$ cat config.mk
export PLATFORM = asap7
export DESIGN_NAME = lvds_frame_scan
export DESIGN_NICKNAME = d
export VERILOG_FILES = /design/src/rtl/lvds_frame_scan.sv
export SDC_FILE = /design/constraint.sdc
export NUM_CORES = 1
export LEC_CHECK = 0
export ABC_CLOCK_PERIOD_IN_PS = 250
export BUFFER_PORTS_ARGS = -buffer_cell BUFx2_ASAP7_75t_R
export CAP_MARGIN = 20
export CORE_ASPECT_RATIO = 0.8
export CORE_UTILIZATION = 44
export CORNER = BC
export CTS_CLUSTER_DIAMETER = 25
export DETAILED_ROUTE_END_ITERATION = 8
export HOLD_SLACK_MARGIN = 12.0
export PLACE_DENSITY = 0.8
export SLEW_MARGIN = 20
export SYNTH_ARGS = -nofsm -noshare
export SYNTH_HDL_FRONTEND = slang
export SYNTH_SLANG_ARGS = --single-unit
$ cat constraint.sdc
# times in ps, capacitances in fF
create_clock -name clkq -period 250 [get_ports clkq]
set_input_delay 50 -clock clkq [delete_from_list [all_inputs] [get_ports clkq]]
set_output_delay 50 -clock clkq [all_outputs]
set_load 1 [all_outputs]
$ cat src/rtl/lvds_frame_scan.sv
// LVDS panel raster timing with image-window fetch from a 1-clock-latency RAM.
// Pixel, de, syncs and frame_start share a 3-clock latency from the counters.
module lvds_frame_scan #(
    parameter int unsigned H_ACTIVE = 1024,
    parameter int unsigned H_FP     = 24,
    parameter int unsigned H_SYNC   = 136,
    parameter int unsigned H_BP     = 160,
    parameter int unsigned V_ACTIVE = 768,
    parameter int unsigned V_FP     = 3,
    parameter int unsigned V_SYNC   = 6,
    parameter int unsigned V_BP     = 29,
    parameter int unsigned IMG_W    = 200,
    parameter int unsigned IMG_H    = 200,
    parameter int unsigned X0       = 412,
    parameter int unsigned Y0       = 284,
    parameter logic [17:0] BORDER   = 18'h00000
) (
    input  logic        clkq,
    input  logic        rst_n,
    output logic [15:0] addrX,
    output logic [1:0]  en,
    input  logic [5:0]  d_inR,
    input  logic [5:0]  d_inG,
    input  logic [5:0]  d_inB,
    output logic [5:0]  pix_r,
    output logic [5:0]  pix_g,
    output logic [5:0]  pix_b,
    output logic        hsync,
    output logic        vsync,
    output logic        de,
    output logic        frame_start
);

    localparam int unsigned H_TOTAL = H_ACTIVE + H_FP + H_SYNC + H_BP;
    localparam int unsigned V_TOTAL = V_ACTIVE + V_FP + V_SYNC + V_BP;
    localparam int unsigned HW      = $clog2(H_TOTAL);
    localparam int unsigned VW      = $clog2(V_TOTAL);
    localparam int unsigned CTL_W   = 5;
    localparam int unsigned C_VIS   = 4;
    localparam int unsigned C_HS    = 3;
    localparam int unsigned C_VS    = 2;
    localparam int unsigned C_WIN   = 1;
    localparam int unsigned C_FS    = 0;

    // Window must lie inside the active area and fit the 16-bit address space.
    if (X0 + IMG_W > H_ACTIVE || Y0 + IMG_H > V_ACTIVE) begin : g_bad_window
        $error("lvds_frame_scan: image window extends outside the active area");
    end
    if (IMG_W * IMG_H > 65536) begin : g_bad_size
        $error("lvds_frame_scan: image larger than the 16-bit address space");
    end

    logic [HW-1:0]    h_cnt_q, h_cnt_d;
    logic [VW-1:0]    v_cnt_q, v_cnt_d;
    logic [15:0]      ptr_q, ptr_d;
    logic [15:0]      addr_q, addr_d;
    logic [1:0]       en_q, en_d;
    logic [CTL_W-1:0] ctl1_q, ctl1_d, ctl2_q;
    logic [17:0]      pix_q, pix_d;
    logic             de_q, hsync_q, vsync_q, fs_q;

    logic h_wrap_c, v_wrap_c, vis_c, hs_c, vs_c, win_c, fs_c;

    // Stage 0: raster counters, decode and incremental window address.
    always_comb begin
        h_wrap_c = (h_cnt_q == HW'(H_TOTAL - 1));
        v_wrap_c = (v_cnt_q == VW'(V_TOTAL - 1));

        h_cnt_d = h_wrap_c ? '0 : h_cnt_q + HW'(1);
        v_cnt_d = v_cnt_q;
        if (h_wrap_c) begin
            v_cnt_d = v_wrap_c ? '0 : v_cnt_q + VW'(1);
        end

        vis_c = (h_cnt_q < HW'(H_ACTIVE)) && (v_cnt_q < VW'(V_ACTIVE));
        hs_c  = (h_cnt_q >= HW'(H_ACTIVE + H_FP)) &&
                (h_cnt_q <  HW'(H_ACTIVE + H_FP + H_SYNC));
        vs_c  = (v_cnt_q >= VW'(V_ACTIVE + V_FP)) &&
                (v_cnt_q <  VW'(V_ACTIVE + V_FP + V_SYNC));
        win_c = (h_cnt_q >= HW'(X0)) && (h_cnt_q < HW'(X0 + IMG_W)) &&
                (v_cnt_q >= VW'(Y0)) && (v_cnt_q < VW'(Y0 + IMG_H));
        fs_c  = (h_cnt_q == '0) && (v_cnt_q == '0);

        // Clearing on entry to (0,0) wins over the increment.
        ptr_d = ptr_q;
        if (h_wrap_c && v_wrap_c) begin
            ptr_d = '0;
        end else if (win_c) begin
            ptr_d = ptr_q + 16'd1;
        end

        addr_d = win_c ? ptr_q : addr_q;
        en_d   = win_c ? 2'b01 : 2'b00;
        ctl1_d = {vis_c, hs_c, vs_c, win_c, fs_c};

        // Stage 3 pixel select: RAM data inside the window, border elsewhere in active.
        pix_d = '0;
        if (ctl2_q[C_WIN]) begin
            pix_d = {d_inR, d_inG, d_inB};
        end else if (ctl2_q[C_VIS]) begin
            pix_d = BORDER;
        end
    end

    always_ff @(posedge clkq or negedge rst_n) begin
        if (!rst_n) begin
            h_cnt_q <= '0;
            v_cnt_q <= '0;
            ptr_q   <= '0;
            addr_q  <= '0;
            en_q    <= 2'b00;
            ctl1_q  <= '0;
            ctl2_q  <= '0;
            pix_q   <= '0;
            de_q    <= 1'b0;
            hsync_q <= 1'b1;
            vsync_q <= 1'b1;
            fs_q    <= 1'b0;
        end else begin
            h_cnt_q <= h_cnt_d;
            v_cnt_q <= v_cnt_d;
            ptr_q   <= ptr_d;
            addr_q  <= addr_d;
            en_q    <= en_d;
            ctl1_q  <= ctl1_d;
            ctl2_q  <= ctl1_q;
            pix_q   <= pix_d;
            de_q    <= ctl2_q[C_VIS];
            hsync_q <= ~ctl2_q[C_HS];
            vsync_q <= ~ctl2_q[C_VS];
            fs_q    <= ctl2_q[C_FS];
        end
    end

    assign addrX       = addr_q;
    assign en          = en_q;
    assign pix_r       = pix_q[17:12];
    assign pix_g       = pix_q[11:6];
    assign pix_b       = pix_q[5:0];
    assign de          = de_q;
    assign hsync       = hsync_q;
    assign vsync       = vsync_q;
    assign frame_start = fs_q;

endmodule

-- Yosys cells after proc, flatten, opt, wreduce, memory -nomap -nowiden
Index checks and enable logic that the tools add are counted.
- output and inout bits: 40
- register bits: 86
- logic and storage cells: 46
- bits of input ports: 20
- muxes and demuxes: 6
- eq/ne operators: 2
- reduce and logical (&&, ||, !) cells: 11
- bitwise logic cells: 2
- add/subtract/negate cells: 3
- $lt $le $gt $ge: 10
- operator list (operator ; count):
    16-bit 2-to-1 mux ; 2
    11-bit < comparator, second input constant ; 2
    10-bit < comparator, second input constant ; 2
    18-bit 2-to-1 mux ; 1
    16-bit by 1-bit adder with 16-bit output, second input constant ; 1
    11-bit by 1-bit adder with 11-bit output, second input constant ; 1
    11-bit == test, second input constant ; 1
    11-bit >= comparator, second input constant ; 1
    11-bit by 9-bit >= comparator with 1-bit output, second input constant ; 1
    11-bit logical NOT ; 1
    11-bit by 10-bit < comparator with 1-bit output, second input constant ; 1
    11-bit 2-to-1 mux ; 1
    10-bit by 1-bit adder with 10-bit output, second input constant ; 1
    10-bit == test, second input constant ; 1
    10-bit >= comparator, second input constant ; 1
    10-bit by 9-bit >= comparator with 1-bit output, second input constant ; 1
    10-bit logical NOT ; 1
    10-bit by 9-bit < comparator with 1-bit output, second input constant ; 1
    10-bit 2-to-1 mux ; 1
    1-bit logical AND ; 8
    1-bit NOT ; 2
    2-bit nonzero test ; 1
    1-bit 2-to-1 mux ; 1

-- Depth between registers and ports, before layout
Gate-level depths: netlist of the first run.
- word-level depth: 6
- mapped depth: 10
- mapped depth without buffers: 7

-- Worst setup path after synthesis of the first run
No wires, ideal clock.
- path kind: reg2reg
- start point: reg h_cnt_q[0]
- end point: reg v_cnt_q[9]
- arrival: 241.0 ps
- clock period less this slack: 255.6 ps
- path buffers: 0
- required time: 235.4 ps
- setup slack: -5.6 ps
- stages on the path, launching flop included: 7
- setup time: 14.6 ps
- cell sequence: DFFASRHQNx1 OR4x1 OR3x2 OR5x1 OR5x1 XOR2x2 AND2x4
- cells in the longest elaborated chain, start to end: 1
- ends and longest elaborated chain (item ; RTL line ; RTL):
    from (decl) ; 53 ; logic [HW-1:0] h_cnt_q, h_cnt_d;
    from (signal assigned) ; 120 ; h_cnt_q <= h_cnt_d;
    11-bit == test ; 66 ; h_wrap_c = (h_cnt_q == HW'(H_TOTAL - 1));
    to (signal assigned) ; 121 ; v_cnt_q <= v_cnt_d;
    to (decl) ; 54 ; logic [VW-1:0] v_cnt_q, v_cnt_d;
No other way between the ends.
A chain may end at the register's enable or synchronous reset.

-- Worst setup path after layout of the first run
- start point: reg h_cnt_q[2]
- end point: reg v_cnt_q[2]
Same word-level chain as after synthesis.

==> run_results.csv, run 1 <==
group,metric,value,unit
status,outcome,"completed",
logic_synthesis,synthesis.area,55.9,µm²
layout,area_growth,24.1,%
clock_network,worstSkewPairLatency,48,ps
global_routing,gr-usage-all-layers,0.0687,
placement,postPlaceCellArea,66.4,µm²
sta,fin_crit_sh,0.969,
sta,worst_slew_pin_slew,121,ps
route,drt_iter0_drc,90,
layout,layout.nets,547,
worst_setup_path,start_kind,"flip-flop",
logic_synthesis,ys_top_cells_by_area,"DFFASRHQNx1 (58%), AND2x2 (5.3%), INVx1 (5.1%)",
sta,max_freq,4.13,GHz
floorplan,die-area,176,µm²
route,wl_m4,102,µm
logic_synthesis,ys_seq_elements,85,
logic_synthesis,ys_top_cells_by_count,"DFFASRHQNx1 (85), INVx1 (65), AND2x2 (34), OA21x2 (20), AND3x1 (17)",
placement,port-buffer-count,58,
logic_synthesis,async_reset_ff_frac,1.00,
logic_synthesis,synthDistinctLibCells,30,
worst_setup_path,crit_path_max_fanout,12,
clock_network,cts_resized,0,
floorplan,coreArea,125,µm²
route,vias,3537,
clock_network,clkSinkCount,85,
global_routing,grt_start_max_net_pins,37,
clock_network,clk_pin_slew_worst_paths,17,ps
floorplan,fp.dieH,12.1,µm
global_routing,first_global_vias,3372,
placement,dp_hpwl,704,µm
logic_synthesis,yosysMostFrequentCell,"DFFASRHQNx1",
route,wl_m2,322,µm
sta,tns,0,ps
layout,antenna_cells,0,
floorplan,die_x,14.6,µm
route,wl_m3,493,µm
logic_synthesis,synthFlopType,"DFFASRHQNx1",
sta,relSlewSlack,0.621,
sta,skew,3.16,ps
logic_synthesis,seq_area_frac_synth,0.576,
worst_setup_path,cp-end-kind,"flip-flop",
placement,gp_routability_congestion,0.582,
clock_network,h-tree-depth,3,
logic_synthesis,synth_simple_gate_area_share,0.203,
floorplan,row_count,37,
run,drv_cap,0,
route,drt_drc_violations_left,0,
layout,drive_gt1_frac,0.371,
hold_path,holdCritPathClass,"in2async",
logic_synthesis,synth-xor-area-share,0.0660,
sta,hold_violations,0,
power_and_ir_drop,peakVddDrop,4440,µV
route,wire_per_inst,1.55,µm
sta,setup_viol,0,
logic_synthesis,synth_top_area_share,0.576,
route,ant_nets,0,
route,via_per_inst,5.85,
logic_synthesis,synthCells,354,
worst_setup_path,setup.worst_path.class,"reg2reg",
sta,slew_viol_final,0,
clock_network,clock_path_buffers,2,
logic_synthesis,netlist.top_cell.by_area,"DFFASRHQNx1",
logic_synthesis,synth_compound_area_frac,0.0761,
clock_network,cts_setup_buffers,0,
worst_setup_path,required,295,ps
logic_synthesis,synth_comb_area_leader,"simple AND/OR/NAND/NOR gates",
clock_network,cts_tree,"done",
power_and_ir_drop,power_density,9280,nW/µm²
logic_synthesis,syn_avg_cell_area,0.158,µm²
global_routing,gr-total-overflow,0,
sta,final.min_clock_period,242,ps
worst_setup_path,arrival,287,ps
sta,grt_setup_unrepaired,"false",
clock_network,root_buffer,"BUFx4",
floorplan,ios,60,
route,first_pass_iters,4,
layout,fin_area,69.4,µm²
clock_network,cts_buffers,9,
logic_synthesis,synthAdderAreaFrac,0,
global_routing,grt_pass1_wl,1570,µm
floorplan,initial_utilization,0.447,
power_and_ir_drop,p_leak,0.0349,µW
route,routed_wl,939,µm
logic_synthesis,yosysWarningCount,1,
[path summary, 6_finish.rpt]
| path | startpoint | to | slack, ps | depth (start not counted) |
|---|---|---|---|---|
| min reg2reg | ctl2_q[3] | hsync | 26 | 0 |
| min in group clkq | d_inR[0] | pix_q[12] | 24 | 3 |
| max | h_cnt_q[2] | v_cnt_q[2] | 8 | 6 |
| max in group asynchronous | rst_n | ptr_q[12] | 158 | 2 |
| min | rst_n | h_cnt_q[1] | 14 | 1 |
| max reg2reg | h_cnt_q[2] | v_cnt_q[2] | 8 | 6 |
[through the flow]
step / cells / setup slack, ps / util / hold WS [ps] / total power [µW]
3_5_place_dp: 572 / 10.1 / 0.530 / 25.9 / 328
2_1_floorplan: 438 / 0.330 / - / 24.2 / 311
3_3_place_gp: 572 / 14.0 / 0.530 / 25.9 / 328
4_1_cts: 605 / 7.57 / 0.554 / 19.3 / 650
6_report: 605 / 7.73 / 0.554 / 14.4 / 644
5_1_grt: 605 / 1.35 / 0.554 / 15.4 / 666
[where the power goes]
part / switching, µW / internal, µW
logic: 25.5 / 11.0
registers: 0 / 289
clock network: 176 / 142
[kinds of logic after synthesis]
group | count (synthesis)
other | 2
xor gates and xnor gates | 23
DFF | 85
and+or+nand+nor | 121
AOI/OAI and AO/OA | 40
buffers and inverters | 83
[state kept, by name, indices dropped and copies added (netlist names)]
register and flops:
ptr_q 16, ctl1_q 5, pix_q 18, v_cnt_q 10, h_cnt_q 11, hsync 1, addrX 16, de 1
ctl2_q 5, vsync 1, frame_start 1
[layout by cell type, fill, tap and decap left out, types with 3 or more instances in the layout]
master       synthesis  routed
INVx1               65      65
OR4x1                6       6
BUFx2               13      76
AND4x1              12      12
NAND2x1             16      16
XOR2x2               9       9
AND5x1               3       3
BUFx4                0       9
AND3x1              17      17
TIEHIx1              1      85
DFFASRHQNx1         85      85
OR3x1                9       9
XNOR2x2             14      14
OR5x1                5       5
AND2x2              34      34
AOI21x1              6       6
OAI21x1              5       5
AO21x1               6       6
OR2x2                4       4
BUFx3                3      18
NOR2x1              10      10
OA21x2              20      20
[worst max-delay path, stage by stage (launching register included)]
cell and delay (ps):
DFFASRHQNx1 56, OR4x1 33, OR3x2 30, OR2x2 26, OR4x1 51, BUFx3 27, AND2x2 16
[per-layer routing]
layer,share of wire,track usage,vias up
M5,0.022,0.0133,0
M3,0.53,0.144,213
M1,-,-,1371
M4,0.11,0.0323,38
M7,0,0,-
M6,0,0,0
M2,0.34,0.147,1915
[final cells by class]
| class | instances | area (µm²) |
|---|---|---|
| Clock buffer | 11 | 1.33 |
| Timing Repair Buffer | 96 | 7.41 |
| Sequential cell | 85 | 32.2 |
| Tap cell | 74 | 2.16 |
| Fill cell | 631 | 55.8 |
| Tie cell | 86 | 3.76 |
| Clock inverter | 4 | 0.365 |
| Multi-Input combinational cell | 184 | 19.3 |
| Inverter | 65 | 2.84 |
[timing repair]
| action | CTS | global route |
|---|---|---|
| hold buffers | 18 | 0 |
| setup endpoints to repair | 0 | 0 |
| endpoints found under the hold margin | 18 | 0 |
Power figures use the tool's default switching activity.
==> run 2: changes to the inputs <==
RECOVER_POWER = 100   (was unset)
==> run 2 against run 1 <==
  * Via count up 0.45%
  * Wire length unchanged
  * Design area down 0.23%
  * Critical path depth unchanged
  * Hold slack worse by 1.1 ps
  * Register-to-register slack about the same
  * Critical endpoint unchanged
  * Largest power group unchanged
  * Highest routed layer unchanged
==> run_results.csv, run 2 (synthesis gave the netlist of run 1 again) <==
group,metric,value,unit
sta,worst_slew_pin_slew,121,ps
sta,skew,3.17,ps
worst_setup_path,crit_end,"v_cnt_q[2]",
layout,largest_reg_flops,18,
status,outcome,"completed",
clock_network,clk_pin_slew_worst_paths,17,ps
clock_network,worstSkewPairLatency,48,ps
global_routing,use_m4,0.0323,
placement,postPlaceCellArea,66.4,µm²
route,drt_iter0_drc,90,
route,drt_drc_violations_left,0,
layout,antenna_cells,0,
placement,port-buffer-count,58,
global_routing,first_global_vias,3372,
floorplan,coreArea,125,µm²
route,vias,3553,
worst_setup_path,critPathLaunch,"h_cnt_q[2]",
route,ant_nets,0,
placement,dp_hpwl,704,µm
clock_network,h-tree-depth,3,
run,drv_cap,0,
sta,max_freq,4.14,GHz
route,via_per_inst,5.87,
clock_network,root_buffer,"BUFx4",
worst_setup_path,timing.rr.end,"v_cnt_q[2]",
sta,hold_violations,0,
layout,regMostFlops,"pix_q",
worst_setup_path,cp-end-kind,"flip-flop",
clock_network,cts_resized,0,
power_and_ir_drop,p_leak,0.0346,µW
worst_setup_path,r2r_cells,6,
placement,gp_routability_congestion,0.582,
power_and_ir_drop,peakVddDrop,4430,µV
worst_setup_path,arrival,286,ps
worst_setup_path,r2r-start,"h_cnt_q[2]",
sta,relSlewSlack,0.622,
clock_network,clkSinkCount,85,
global_routing,gr-usage-all-layers,0.0687,
global_routing,grt_start_max_net_pins,37,
power_and_ir_drop,power_density,9290,nW/µm²
sta,grt_setup_unrepaired,"false",
worst_setup_path,start_kind,"flip-flop",
floorplan,fp.dieH,12.1,µm
floorplan,row_count,37,
floorplan,initial_utilization,0.447,
sta,tns,0,ps
global_routing,grt_use_m3,0.144,
layout,fin_area,69.2,µm²
global_routing,gr-total-overflow,0,
layout,drive_gt1_frac,0.371,
worst_setup_path,required,295,ps
clock_network,cts_setup_buffers,0,
global_routing,grt-busiest-layer,"M2",
route,first_pass_iters,4,
sta,final.min_clock_period,242,ps
floorplan,die_x,14.6,µm
clock_network,cts_buffers,9,
global_routing,use_m2,0.147,
hold_path,holdCritPathClass,"in2async",
worst_setup_path,r2r_slack,8,ps
clock_network,cts_tree,"done",
global_routing,grt_pass1_wl,1570,µm
sta,fin_crit_sh,0.967,
worst_setup_path,setup.worst_path.class,"reg2reg",
floorplan,die-area,176,µm²
worst_setup_path,crit_path_max_fanout,12,
route,wire_per_inst,1.55,µm
floorplan,ios,60,
sta,setup_viol,0,
route,routed_wl,939,µm
layout,layout.nets,547,
clock_network,clock_path_buffers,2,
clock_network,holdBufCountCts,18,
sta,slew_viol_final,0,
layout,final_cell_mix,"DFFASRHQNx1 (85), TIEHIx1 (85), BUFx2 (83), INVx1 (65), AND2x2 (34)",
layout,area_growth,23.8,%
[run 2: cell types whose count changed in the layout (fill, tap and decap cells not counted)]
cell,delta
BUFx2,+7
BUFx3,-6
BUFx6f,-1
[run 2: per-stage QoR]
| step | utilization | setup slack [ps] | hold WS [ps] | instances | power [µW] |
|---|---|---|---|---|---|
| CTS | 0.554 | 7.57 | 19.3 | 605 | 650 |
| global route | 0.553 | 1.92 | 14.8 | 605 | 665 |
| detailed placement | 0.530 | 10.1 | 25.9 | 572 | 328 |
| floorplan | - | 0.330 | 24.2 | 438 | 311 |
| finish | 0.553 | 8.20 | 13.2 | 605 | 643 |
| global placement | 0.530 | 14.0 | 25.9 | 572 | 328 |
[run 2: how the worst min path moves through the flow]
| stage | end | depth (start not counted) |
|---|---|---|
| 3_5_place_dp | hsync | 0 |
| 3_3_place_gp | hsync | 0 |
| 6_report | h_cnt_q[1] | 1 |
| 2_1_floorplan | hsync | 0 |
| 4_1_cts | h_cnt_q[0] | 1 |
| 5_1_grt | h_cnt_q[0] | 1 |
[run 2: routing by layer]
metal  wire length [µm]  vias to the layer above  share of wire
M6                    0                        0              0
M4                   99                       36           0.11
M7                    0                        -              0
M3                  496                      208           0.53
M1                    -                     1371              -
M2                  323                     1938           0.34
M5                   21                        0          0.022
[run 2: cell type report]
cell class,count,area [µm²]
Clock buffer,11,1.33
Clock inverter,4,0.365
Fill cell,635,55.9
Inverter,65,2.84
Multi-Input combinational cell,184,19.3
Sequential cell,85,32.2
Tap cell,74,2.16
Tie cell,86,3.76
Timing Repair Buffer,96,7.25
[run 2: power breakdown]
part | internal, µW | switching (µW)
clock | 142 | 176
sequential | 289 | 0
combinational | 10.3 | 25.4
total | 442 | 202
[run 2: worst max-delay path: stages, from the launching register on]
cell	delay (ps)
DFFASRHQNx1	56
OR4x1	32
OR3x2	30
OR2x2	26
OR4x1	51
BUFx3	27
AND2x2	16
==> run 3: changes to the inputs <==
CTS_BUF_LIST = BUFx8_ASAP7_75t_R   (was unset)
CTS_CLUSTER_DIAMETER = unset   (was 25)
==> run 3 against run 2 <==
  * Combinational power shrank 18%
  * Clock skew shrank 0.44 ps
  * Clock-buffer cell count shrank 1
  * First-iteration DRC count increased by 4.4%
  * Largest cell class unchanged
  * Critical endpoint unchanged
==> run_results.csv, run 3 (synthesis gave the netlist of run 1 again) <==
group,metric,value,unit
clock_network,clock_path_buffers,2,
layout,largest_reg_flops,18,
route,wl_m4,101,µm
clock_network,cts_tree,"done",
placement,gp_routability_congestion,0.582,
clock_network,worstSkewPairLatency,42,ps
route,drt_iter0_drc,94,
floorplan,coreArea,125,µm²
worst_setup_path,crit_path_max_fanout,12,
status,outcome,"completed",
sta,worst_slew_pin_slew,123,ps
route,via_per_inst,5.96,
sta,setup_viol,0,
clock_network,cts_resized,0,
placement,dp_cells,572,
power_and_ir_drop,peakVddDrop,4490,µV
floorplan,die_x,14.6,µm
run,drv_cap,0,
route,first_pass_iters,3,
placement,port-buffer-count,58,
layout,finalNonFillerCells,587,
route,wl_m3,484,µm
sta,hold_violations,0,
worst_setup_path,arrival,279,ps
route,ant_nets,0,
layout,final_cell_mix,"DFFASRHQNx1 (85), TIEHIx1 (85), INVx1 (65), BUFx2 (65), AND2x2 (34)",
power_and_ir_drop,power_density,10200,nW/µm²
hold_path,holdCritPathClass,"in2reg",
sta,max_freq,4.14,GHz
sta,slew_viol_final,0,
worst_setup_path,cp-end-kind,"flip-flop",
global_routing,first_global_vias,3332,
floorplan,die-area,176,µm²
worst_setup_path,setup.worst_path.class,"reg2reg",
route,wire_per_inst,1.60,µm
layout,regMostFlops,"pix_q",
global_routing,grt_pass1_wl,1560,µm
sta,grt_setup_unrepaired,"false",
layout,fillers,638,
clock_network,holdBufCountCts,0,
clock_network,clkSinkCount,85,
sta,skew,2.73,ps
route,vias,3501,
route,drt_drc_violations_left,0,
global_routing,grt_start_max_net_pins,37,
sta,final.min_clock_period,242,ps
worst_setup_path,required,288,ps
global_routing,gr-usage-all-layers,0.0686,
layout,layout.nets,529,
route,routed_wl,940,µm
floorplan,initial_utilization,0.447,
sta,relSlewSlack,0.616,
clock_network,cts_buffers,9,
layout,area_growth,22.3,%
placement,dp_hpwl,704,µm
layout,drive_gt1_frac,0.349,
floorplan,fp.dieH,12.1,µm
layout,antenna_cells,0,
sta,fin_crit_sh,0.967,
route,wl_m2,328,µm
power_and_ir_drop,p_leak,0.0343,µW
clock_network,h-tree-depth,3,
global_routing,gr-total-overflow,0,
clock_network,root_buffer,"BUFx8",
clock_network,clk_pin_slew_worst_paths,13,ps
floorplan,ios,60,
floorplan,row_count,37,
sta,tns,0,ps
worst_setup_path,start_kind,"flip-flop",
clock_network,cts_setup_buffers,0,
[run 3: final cells by class]
class	instances	area, µm²	area share
sequential	85	32.2	0.471
clock inverter	5	0.423	0.00618
timing repair buffer	78	5.93	0.0868
tie	86	3.76	0.0550
inverter	65	2.84	0.0416
multi-input combinational	184	19.3	0.282
tap	74	2.16	0.0315
clock buffer	10	1.75	0.0256
[run 3: path summary, 6_finish.rpt]
| path | cells past startpoint | start | endpoint | slack [ps] |
|---|---|---|---|---|
| worst max-delay path | 6 | h_cnt_q[2] | v_cnt_q[2] | 8 |
| worst min-delay path | 2 | d_inG[0] | pix_q[6] | 20 |
| worst max register to register | 6 | h_cnt_q[2] | v_cnt_q[2] | 8 |
| worst min register to register | 0 | ctl2_q[3] | hsync | 26 |
| max in group asynchronous | 2 | rst_n | addrX[9] | 120 |
| min in group asynchronous | 1 | rst_n | h_cnt_q[1] | 21 |
[run 3: worst max-delay path: stages, from the launching register on]
cell and delay (ps):
DFFASRHQNx1 54, OR4x1 32, OR3x2 30, OR2x2 26, OR4x1 51, BUFx3 27
AND2x2 16
[run 3: through the flow]
step                      setup slack [ps]  cell area [µm²]  total power [µW]  utilization  hold slack (ps)
after floorplan                      0.330             59.6               311            -             24.2
after global placement                14.0             66.4               328        0.530             25.9
after detailed placement              10.1             66.4               328        0.530             25.9
after CTS                             7.90             68.6               704        0.548             19.1
after global routing                  1.89             68.4               720        0.546             17.5
final                                 8.29             68.4               698        0.546             20.0
[run 3: power by group]
group	switching, µW	internal (µW)	total [µW]
registers	0	291	291
clock network	185	193	377
logic	23.8	5.66	29.5
total	208	489	698
[run 3: layer usage]
| metal | global-route usage | vias up | share of wire |
|---|---|---|---|
| M2 | 0.147 | 1927 | 0.35 |
| M6 | 0 | 0 | 0 |
| M3 | 0.141 | 203 | 0.51 |
| M4 | 0.0312 | 36 | 0.11 |
| M5 | 0.0173 | 0 | 0.028 |
| M7 | 0 | - | 0 |
| M1 | - | 1335 | - |
